==> config.mk <==
export PLATFORM = asap7
export DESIGN_NAME = alu_aux_arbiter
export DESIGN_NICKNAME = d
export VERILOG_FILES = /design/src/rtl/alu_aux_arbiter.sv
export SDC_FILE = /design/constraint.sdc
export NUM_CORES = 1
export LEC_CHECK = 0
export ABC_AREA = 1
export BUFFER_PORTS_ARGS = -buffer_cell BUFx3_ASAP7_75t_R
export CAP_MARGIN = 20
export CORE_AREA = 1 1 21 21.2
export CORNER = TC
export CTS_CLUSTER_DIAMETER = 20
export CTS_CLUSTER_SIZE = 28
export DETAILED_ROUTE_END_ITERATION = 6
export DIE_AREA = 0 0 22 22.2
export HOLD_SLACK_MARGIN = 3.0
export PLACE_DENSITY = 0.8
export SETUP_SLACK_MARGIN = 30.0
export SLEW_MARGIN = 25
export SYNTH_ARGS = -nofsm -noshare
export SYNTH_HDL_FRONTEND = slang
export SYNTH_SLANG_ARGS = --single-unit
==> constraint.sdc <==
# times in ps, capacitances in fF
create_clock -name clk -period 597 [get_ports clk]
set_input_delay 0 -clock clk [delete_from_list [all_inputs] [get_ports clk]]
set_output_delay 0 -clock clk [all_outputs]
set_load 1 [all_outputs]
==> src/rtl/alu_aux_arbiter.sv <==
// Round-robin arbiter sharing one combinational alu_aux between the execute stage
// (port 0) and the branch/CSR helper (port 1), with a one-entry response register per port.
module alu_aux_arbiter #(
  parameter int XLEN  = 64,
  parameter int OPT_W = 16
) (
  input  logic             clk,
  input  logic             rst,

  input  logic [1:0]       req_valid,
  output logic [1:0]       req_ready,
  input  logic [OPT_W-1:0] req_op_type0,
  input  logic [OPT_W-1:0] req_op_type1,
  input  logic [XLEN-1:0]  req_op0_0,
  input  logic [XLEN-1:0]  req_op0_1,
  input  logic [XLEN-1:0]  req_op1_0,
  input  logic [XLEN-1:0]  req_op1_1,
  input  logic             req_word0,
  input  logic             req_word1,

  output logic [1:0]       resp_valid,
  input  logic [1:0]       resp_ready,
  output logic [XLEN-1:0]  resp_data0,
  output logic [XLEN-1:0]  resp_data1,

  output logic [OPT_W-1:0] alu_op_type,
  output logic [XLEN-1:0]  alu_op0,
  output logic [XLEN-1:0]  alu_op1,
  output logic             alu_is_word_op,
  input  logic [XLEN-1:0]  alu_res
);

  logic [1:0] slot_free;
  logic [1:0] elig;
  logic [1:0] grant;
  logic       rr_ptr;

  // A slot being drained this cycle is free, allowing back-to-back issue per port.
  always_comb begin
    slot_free = ~resp_valid | resp_ready;
    elig      = req_valid & slot_free;
    grant     = 2'b00;
    if (!rst) begin
      if (elig == 2'b11) begin
        grant = rr_ptr ? 2'b10 : 2'b01;
      end else begin
        grant = elig;
      end
    end
  end

  assign req_ready = grant;

  // Idle ALU inputs are zeroed so the OR-combined ALU result is zero too.
  always_comb begin
    alu_op_type    = '0;
    alu_op0        = '0;
    alu_op1        = '0;
    alu_is_word_op = 1'b0;
    if (grant[0]) begin
      alu_op_type    = req_op_type0;
      alu_op0        = req_op0_0;
      alu_op1        = req_op1_0;
      alu_is_word_op = (XLEN == 64) ? req_word0 : 1'b0;
    end else if (grant[1]) begin
      alu_op_type    = req_op_type1;
      alu_op0        = req_op0_1;
      alu_op1        = req_op1_1;
      alu_is_word_op = (XLEN == 64) ? req_word1 : 1'b0;
    end
  end

  // A new grant into a slot wins over a simultaneous drain of the same slot.
  always_ff @(posedge clk) begin
    if (rst) begin
      rr_ptr     <= 1'b0;
      resp_valid <= 2'b00;
      resp_data0 <= '0;
      resp_data1 <= '0;
    end else begin
      if (|grant) begin
        rr_ptr <= grant[0];
      end

      if (grant[0]) begin
        resp_valid[0] <= 1'b1;
        resp_data0    <= alu_res;
      end else if (resp_valid[0] && resp_ready[0]) begin
        resp_valid[0] <= 1'b0;
      end

      if (grant[1]) begin
        resp_valid[1] <= 1'b1;
        resp_data1    <= alu_res;
      end else if (resp_valid[1] && resp_ready[1]) begin
        resp_valid[1] <= 1'b0;
      end
    end
  end

endmodule

==> results of run 1 <==
worst register-to-register path: stages (launching register included):
cell and delay [ps]:
DFFHQNx1 63, OAI21x1 35, NOR2x2 58, INVx5 71, NOR2x1 30, BUFx6f 35
NAND2x1 125, BUFx2 29, NAND2x1 9, BUFx2 19
registers in the layout, summed over array words and instances (netlist names):
signal,flops
rr_ptr,1
resp_valid,2
resp_data1,64
resp_data0,64
routing by layer:
layer	GRT usage (%)	up-vias	routed length (um)
M5	6.10	2	476
M6	0	0	0
M1	-	6221	-
M7	0	-	0
M4	7.70	415	969
M2	27.5	8562	1760
M3	32.5	1468	3110
what timing repair did:
item / CTS / global route
hold buffers: 412 / 0
setup buffers: 0 / 0
endpoints found under the hold margin: 131 / 0
endpoints found under the setup margin: 0 / 0
how the worst max path moves through the flow:
stage,startpoint,to,slack [ps]
CTS,resp_valid[0],req_ready[0],132
detailed placement,resp_valid[0],resp_data0[40],208
floorplan,resp_valid[0],resp_data1[56],354
finish,resp_valid[0],req_ready[0],85
global route,resp_valid[0],req_ready[0],92
global placement,resp_valid[0],resp_data0[30],213
power by group through the flow:
stage / clock network, mW / logic, mW / registers (mW)
detailed placement: 0 / 0.328 / 0.313
global route: 0.319 / 0.402 / 0.308
CTS: 0.309 / 0.377 / 0.306
finish: 0.311 / 0.388 / 0.308
global placement: 0 / 0.327 / 0.313
floorplan: 0 / 0.184 / 0.311
through the flow:
step	power [mW]	worst slack (ps)	util, %
finish	1.01	85.1	63.1
global route	1.03	92.3	63.1
detailed placement	0.642	208	53.7
global placement	0.640	213	53.7
floorplan	0.496	354	-
CTS	0.992	132	62.8
placed cells by master, fill, tap and decap left out:
| master | count |
|---|---|
| BUFx3 | 647 |
| BUFx2 | 417 |
| NAND2x1 | 322 |
| NAND3x1 | 209 |
| OAI21x1 | 197 |
| INVx1 | 155 |
| NOR2x1 | 132 |
| DFFHQNx1 | 131 |
| AOI21x1 | 75 |
| BUFx10 | 23 |
| BUFx6f | 10 |
| BUFx24 | 5 |
| INVx5 | 2 |
| NAND2x2 | 2 |
| NOR2x2 | 1 |
| INVx2 | 1 |
| OR2x2 | 1 |
| AO21x2 | 1 |
| AO21x1 | 1 |
| OR3x1 | 1 |
| AOI211x1 | 1 |
| BUFx4 | 1 |
| INVx6 | 1 |
| BUFx4f | 1 |
| BUFx5 | 1 |
cell families (layout without fill, tap and decap cells):
logic type             after synthesis  in the layout  share of synthesized area [%]
DFF                                131            131                           23.6
and+or+nand+nor                    668            668                           45.7
AOI/OAI and AO/OA                  275            275                           19.9
buffers and inverters              281           1264                           10.8
layout make-up:
type	instances	area (um^2)	share of cell area [%]
timing repair buffer	1075	89.9	35.8
multi-input combinational	943	106	42.2
clock buffer	30	5.74	2.29
tap	148	4.32	1.72
clock inverter	2	0.219	0.0870
sequential	131	38.2	15.2
inverter	157	6.94	2.76
==> metrics, run 1 <==
Total GRT Usage 15.1%; Clk pwr share 30.9%; CP Cell Sequence OAI21x1 -> NOR2x2 -> INVx5 -> NOR2x1 -> BUFx6f -> BUFx3; PostCTS Resize Cnt 0; maxcap violations 0; area leader, netlist DFFHQNx1; Worst Skew 5.23 ps; Slew headroom about an eighth; crit path kind register to output pin; Remaining Overflow, GRT 0; Least-Margin Pin Slew approximately 280 ps; Final setup violation count 0; Pre-Repair DR Iteration Count 4; syn_nets 1715; worst min-delay path category input port to register; die area 488 um^2; RSZ-0062 raised after global routing no; setup TNS 0 ps; Worst Path Max Fanout between 60 and 70; Tmin final just over 500 ps; peak supply drop about 2100 uV; Initial Util between 40 and 50%; Synth-to-Final Area Change 55.6%; share of layout cells above drive strength 1 47.6%; register share of total power a little under a third; outcome completed; CTS clock-pin slew for the worst setup and hold paths 17 ps; mapped cell area roughly 160 um^2; Worst Setup Start Kind register; IO Port Bufs roughly 640; global-route wire length before repair 9230 um; Via density between 6 and 7; post-synth cell types 19; Buf/Inv on CP 3; cell count after placement between 2000 and 2500; Syn Area/Cell ~0.12 um^2; Critical-path top delay cell INVx5; Req. time, crit path slightly below 600 ps; nature of the critical path endpoint output pin; CTS buffer count 17; Synth Flop Type DFFHQNx1; hold_sp rst; Synth Instances about 1400; combinational fraction of design power between 30% and 40%; count leader, synth NAND2x1; P_leak between 200 and 250 nW; 1st-iter DRT viols 287; Synth async-reset ratio 0%; Core Area 398 um^2; Synth top area share 23.6%; Finished Cell Area about 250 um^2; chip height 22.2 um; Fmax 1950 MHz; CTS tree built; Finished Layout Cells 2486; Area contributors post-synth DFFHQNx1 (24%), NAND3x1 (21%), NAND2x1 (17%); family with the most delay on the worst path buffers and inverters; final wirelength 6310 um; WHS Path Cells 6; Worst R2R Path Depth 9; WP depth 6; Post-DP Area about 210 um^2; Final Hold Fails 0; CTS root buffer BUFx4; DP HPWL 4140 um; H-tree depth 4; final period utilization 85.7%; CTS sink cnt between 100 and 150; Rows between 70 and 80; Yosys reg bits around 130; Clock Latency Late Sink around 85 ps; max incr delay on CP slightly below 70 ps; Min Hold Slack about 8.2 ps; Synth top cells by count NAND2x1 (322), NAND3x1 (209), OAI21x1 (197); Hold EP resp_data0[0]; antenna fix cells 0; Worst R2R End resp_data0[28]; max-slew violations 0; Layout Nets approximately 2700; WL per Instance ~2.5 um; I/O pin cnt approximately 640; GPL Wtd Cong approximately 0.65; Clock Path Buffers 2; via count around 17000; switching pwr ~0.33 mW; critical path arrival slightly above 500 ps; Int Pwr just under 0.7 mW; DRC 0; synth warn 1; vias in the first global route 16200; largest net degree at the start of global routing 89; register area share after synthesis between 20% and 30%; flop-to-flop setup slack 116 ps; FF-to-FF Start resp_valid[0]; Fill cells 1637; Die Width about 22 um; switching share of power 32.3%; Post-DRT Antenna Nets 0; PD cells approximately 4000 nW/um^2
No activity file was read; power rests on OpenSTA's default activity.
==> run 2: changes to the inputs <==
CELL_PAD_IN_SITES_DETAIL_PLACEMENT = 1   (was not set)
CELL_PAD_IN_SITES_GLOBAL_PLACEMENT = 2   (was not set)
CORE_AREA = not set   (was 1 1 21 21.2)
CORE_ASPECT_RATIO = 0.7   (was not set)
CORE_MARGIN = 1   (was not set)
CORE_UTILIZATION = 30   (was not set)
DIE_AREA = not set   (was 0 0 22 22.2)
PLACE_DENSITY = 0.95   (was 0.8)
==> metrics, run 2 (synthesized netlist as in run 1, its figures left out) <==
outcome completed; commonest non-fill, non-tap cell in the layout BUFx3; nature of the critical path endpoint output pin; maxcap violations 0 (unchanged); Slew headroom 40.3% (+27 points); RSZ-0062 raised after global routing no; switching share of power 31.3% (-1.1 points); top routing layer in use M7; Layout Utilization 48.2% (-15 points); M3 wire length 3270 um (+5.3%); Clock Path Buffers 2 (unchanged); Final Hold Fails 0 (unchanged); Remaining Overflow, GRT 0 (unchanged); Fmax 1830 MHz (-6.3%); Post-DRT Antenna Nets 0 (unchanged); combinational fraction of design power 35.0% (-3.5 points); chip height 21.4 um (-3.5%); Via density 6.62 (-1.2%); IO Port Bufs 636 (unchanged); share of layout cells above drive strength 1 47.3% (-0.32 points); Fill cells 3753 (+130%); DRC 0 (unchanged); hold_sp alu_res[33]; M4 wire length 818 um (-16%); DP HPWL 4500 um (+8.6%); via count 16600 (-0.59%); Tmin final 546 ps (+34.5 ps); Initial Util 30.4% (-10 points); Finished Cell Area 256 um^2 (+1.9%); global-route wire length before repair 9890 um (+7.2%); Worst Skew 7.84 ps (+2.61 ps); top flop regs resp_data0: 64 flops, resp_data1: 64 flops, resp_valid: 2 flops; H-tree depth 4 (unchanged); I/O pin cnt 637 (unchanged); postcts setup bufs 0 (unchanged); Clock Latency Late Sink 80 ps (-5 ps); Layout Nets 2671 (-0.52%); die area 637 um^2 (+30%); P_leak 247 nW (+3.7%); Req. time, crit path 597 ps (about the same); PostCTS Resize Cnt 0 (unchanged); setup ws final 50.6 ps (-34.5 ps); final wirelength 6830 um (+8.3%); PD cells 4370 nW/um^2 (+9.0%); Crit. Startpoint resp_valid[0]; CTS tree built; Core Area 531 um^2 (+33%); Worst Setup Start Kind register; CTS buffer count 17 (unchanged); Die Width 29.7 um (+35%); 1st-iter DRT viols 274 (-4.5%); largest net degree at the start of global routing 98 (+10%); Least-Margin Pin Slew 191 ps (-87.3 ps); final period utilization 91.5% (+5.8 points); Pre-Repair DR Iteration Count 5 (+1); register share of total power 27.6% (-3.0 points); FF-to-FF Start resp_valid[0]; setup TNS 0 ps (unchanged); Place WS 200 ps (-7.55 ps); Total GRT Usage 12.5% (-2.7 points); Post-DP Area 215 um^2 (+0.27%); Worst Path Max Fanout 52 (-21%); CTS clock-pin slew for the worst setup and hold paths 13 ps (-3 ps); antenna fix cells 0 (unchanged); CTS sink cnt 131 (unchanged); critical path arrival 546 ps (+34 ps); Int Pwr 0.768 mW (+13%); Clk pwr share 37.4% (+6.5 points); vias in the first global route 16200 (+0.22%); WL per Instance 2.73 um (+7.6%); wl on M2 2270 um (+29%); switching pwr 0.349 mW (+7.4%); worst min-delay path category input port to register; Synth-to-Final Area Change 58.5%; commonest non-fill, non-tap cells in the layout BUFx3 (645), BUFx2 (395), NAND2x1 (322); max-slew violations 0 (unchanged); Final setup violation count 0 (unchanged); GPL Wtd Cong 0.591 (-9.0%); crit path kind register to output pin; Rows 71 (-4.1%); CTS root buffer BUFx8; peak supply drop 2910 uV (+38%)
==> run 2: path summary, 6_finish.rpt <==
path               endpoint  slack, ps  depth (start not counted)
min reg2reg  resp_data1[50]         75                          3
min          resp_data1[33]          6                          6
max              alu_op0[2]         51                          8
max reg2reg  resp_data0[20]        159                          9
==> run 2: per-layer routing <==
layer	GRT usage (%)	vias to the layer above
M7	0	-
M1	-	6193
M2	25.0	8754
M5	4.38	2
M6	0	2
M4	5.97	422
M3	25.4	1196
==> run 2: what timing repair did <==
| action | CTS | global route |
|---|---|---|
| hold buffers | 395 | 0 |
| hold endpoints to repair | 131 | 0 |
| endpoints found under the setup margin | 0 | 0 |
==> run 2: power groups by stage <==
stage	Sequential (mW)	Clock (mW)	Combinational, mW
after floorplan	0.311	0	0.184
after global placement	0.313	0	0.327
after detailed placement	0.313	0	0.329
after CTS	0.307	0.416	0.377
after global routing	0.309	0.428	0.407
final	0.308	0.418	0.391
==> run 2: final cells by class <==
cell class              count  area [um^2]  share of cell area (%)
multi-input cells         943          106                    41.4
repair buffers           1061         91.5                    35.7
flip-flops and latches    131         38.2                    14.9
clock buffers              26         7.76                    3.03
inverters                 157         6.94                    2.71
well taps                 178         5.19                    2.03
clock inverters             6        0.510                   0.199
==> run 2: worst max-delay path: stages, from the launching register on <==
cell      delay (ps)
DFFHQNx1          62
OAI21x1           33
NOR2x2            29
BUFx3             60
BUFx10            61
BUFx24            53
NAND3x1           52
OAI21x1           17
BUFx3             23
==> run 2: stage by stage <==
step	hold WS [ps]	power (mW)	instances
final	5.85	1.12	2502
after global routing	4.08	1.14	2502
after CTS	3.24	1.10	2492
after detailed placement	26.1	0.643	2065
after global placement	25.4	0.640	2065
after floorplan	6.24	0.496	1355
==> run 3: changes to the inputs <==
BUFFER_PORTS_ARGS = -buffer_cell BUFx2_ASAP7_75t_R   (was -buffer_cell BUFx3_ASAP7_75t_R)
==> metrics, run 3 (synthesized netlist as in run 1, its figures left out) <==
IO Port Bufs 636 (unchanged); Worst Setup Start Kind register; Via density 6.68 (+0.90%); commonest non-fill, non-tap cell in the layout BUFx2; CP Cell Sequence OAI21x1 -> NOR2x2 -> INVx5 -> NOR2x1 -> BUFx6f -> BUFx24 -> BUFx2; Pre-Repair DR Iteration Count 6 (+1); Worst Path Max Fanout 40 (-23%); PostCTS Resize Cnt 0 (unchanged); Worst Skew 6.57 ps (-1.26 ps); max incr delay on CP 73 ps (+11 ps); commonest non-fill, non-tap cells in the layout BUFx2 (1029), NAND2x1 (322), NAND3x1 (209); share of layout cells above drive strength 1 47.4% (about the same); Initial Util 30.4% (unchanged); Slew headroom 33.2% (-7.1 points); vias in the first global route 16500 (+1.8%); final period utilization 88.0% (-3.5 points); DRC 0 (unchanged); final wirelength 6760 um (-1.1%); postcts setup bufs 0 (unchanged); family with the most delay on the worst path buffers and inverters; peak supply drop 2820 uV (-3.0%); Least-Margin Pin Slew 214 ps (+22.6 ps); DP HPWL 4490 um (-0.20%); Fmax 1900 MHz (+4.0%); P_leak 219 nW (-11%); CTS clock-pin slew for the worst setup and hold paths 13 ps (about the same); Synth-to-Final Area Change 52.2%; antenna fix cells 0 (unchanged); PD cells 4390 nW/um^2 (+0.58%); I/O pin cnt 637 (unchanged); worst min-delay path category input port to register; CTS buffer count 17 (unchanged); chip height 21.4 um (unchanged); Clock Latency Late Sink 78 ps (about the same); CTS root buffer BUFx8; Layout Nets 2673 (+0.075%); Core Area 531 um^2 (unchanged); Final Hold Fails 0 (unchanged); max-slew violations 0 (unchanged); H-tree depth 4 (unchanged); outcome completed; RSZ-0062 raised after global routing no; Pwr Total 1.08 mW (-3.4%); setup TNS 0 ps (unchanged); CTS sink cnt 131 (unchanged); Clock Path Buffers 2 (unchanged); CTS Hold Bufs 393 (-0.51%); 1st-iter DRT viols 288 (+5.1%); CTS tree built; Fill cells 3804 (+1.4%); WL per Instance 2.70 um (-1.1%); Final setup violation count 0 (unchanged); Critical-path top delay cell INVx5; Buf/Inv on CP 4 (unchanged); Remaining Overflow, GRT 0 (unchanged); Post-DRT Antenna Nets 0 (unchanged); die area 637 um^2 (unchanged); largest net degree at the start of global routing 97 (-1.0%); crit path kind register to output pin; global-route wire length before repair 9870 um (-0.22%); via count 16700 (+0.98%); top flop regs resp_data0: 64 flops, resp_data1: 64 flops, resp_valid: 2 flops; nature of the critical path endpoint output pin; Tmin final 525 ps (-21.1 ps); GPL Wtd Cong 0.598 (+1.2%); critical path arrival 525 ps (-21 ps); Total GRT Usage 12.4% (-0.083 points); maxcap violations 0 (unchanged); Die Width 29.7 um (unchanged); Rows 71 (unchanged); Req. time, crit path 597 ps (about the same)
==> run 3: tightest hold or removal path, cell delays in order <==
cell and delay [ps]:
BUFx2 15, BUFx2 17, BUFx2 17, BUFx2 20, NAND3x1 15, NAND2x1 9
==> run 3: area by class of cell <==
cell class | count | area (um^2) | share of cell area (%)
Multi-Input combinational cell | 943 | 106 | 43.1
Inverter | 157 | 6.94 | 2.82
Sequential cell | 131 | 38.2 | 15.5
Clock inverter | 1 | 0.102 | 0.0415
Timing Repair Buffer | 1063 | 81.4 | 33.1
Clock buffer | 31 | 8.06 | 3.28
Tap cell | 178 | 5.19 | 2.11
==> run 3: stage by stage <==
stage / instances / worst slack, ps / instance area [um^2] / hold WS (ps) / util [%]
floorplan: 1355 / 354 / 162 / 6.24 / -
global placement: 2071 / 191 / 206 / 28.2 / 38.7
detailed placement: 2071 / 177 / 206 / 28.6 / 38.7
CTS: 2496 / 112 / 243 / 3.05 / 45.7
global route: 2504 / 57.1 / 246 / 3.54 / 46.3
finish: 2504 / 71.7 / 246 / 3.40 / 46.3
==> run 3: path summary, 6_finish.rpt <==
path	from	to	slack (ps)	cells past startpoint
max	resp_valid[0]	req_ready[0]	72	7
min	alu_res[4]	resp_data1[4]	3	6
max reg2reg	resp_valid[0]	resp_data0[42]	101	10
min reg2reg	resp_data1[18]	resp_data1[18]	76	3
==> run 3: report_power, final <==
part	switching, mW	internal, mW
clock	0.130	0.282
combinational	0.194	0.165
sequential	0.0171	0.291
total	0.341	0.738
==> run 3: layer usage <==
| metal | vias to the layer above | track usage [%] | wire length (um) |
|---|---|---|---|
| M1 | 6197 | - | - |
| M2 | 8839 | 24.9 | 2290 |
| M3 | 1255 | 25.5 | 3200 |
| M4 | 428 | 5.25 | 763 |
| M5 | 6 | 4.74 | 500 |
| M6 | 6 | 0 | 0 |
| M7 | - | 0 | 0 |
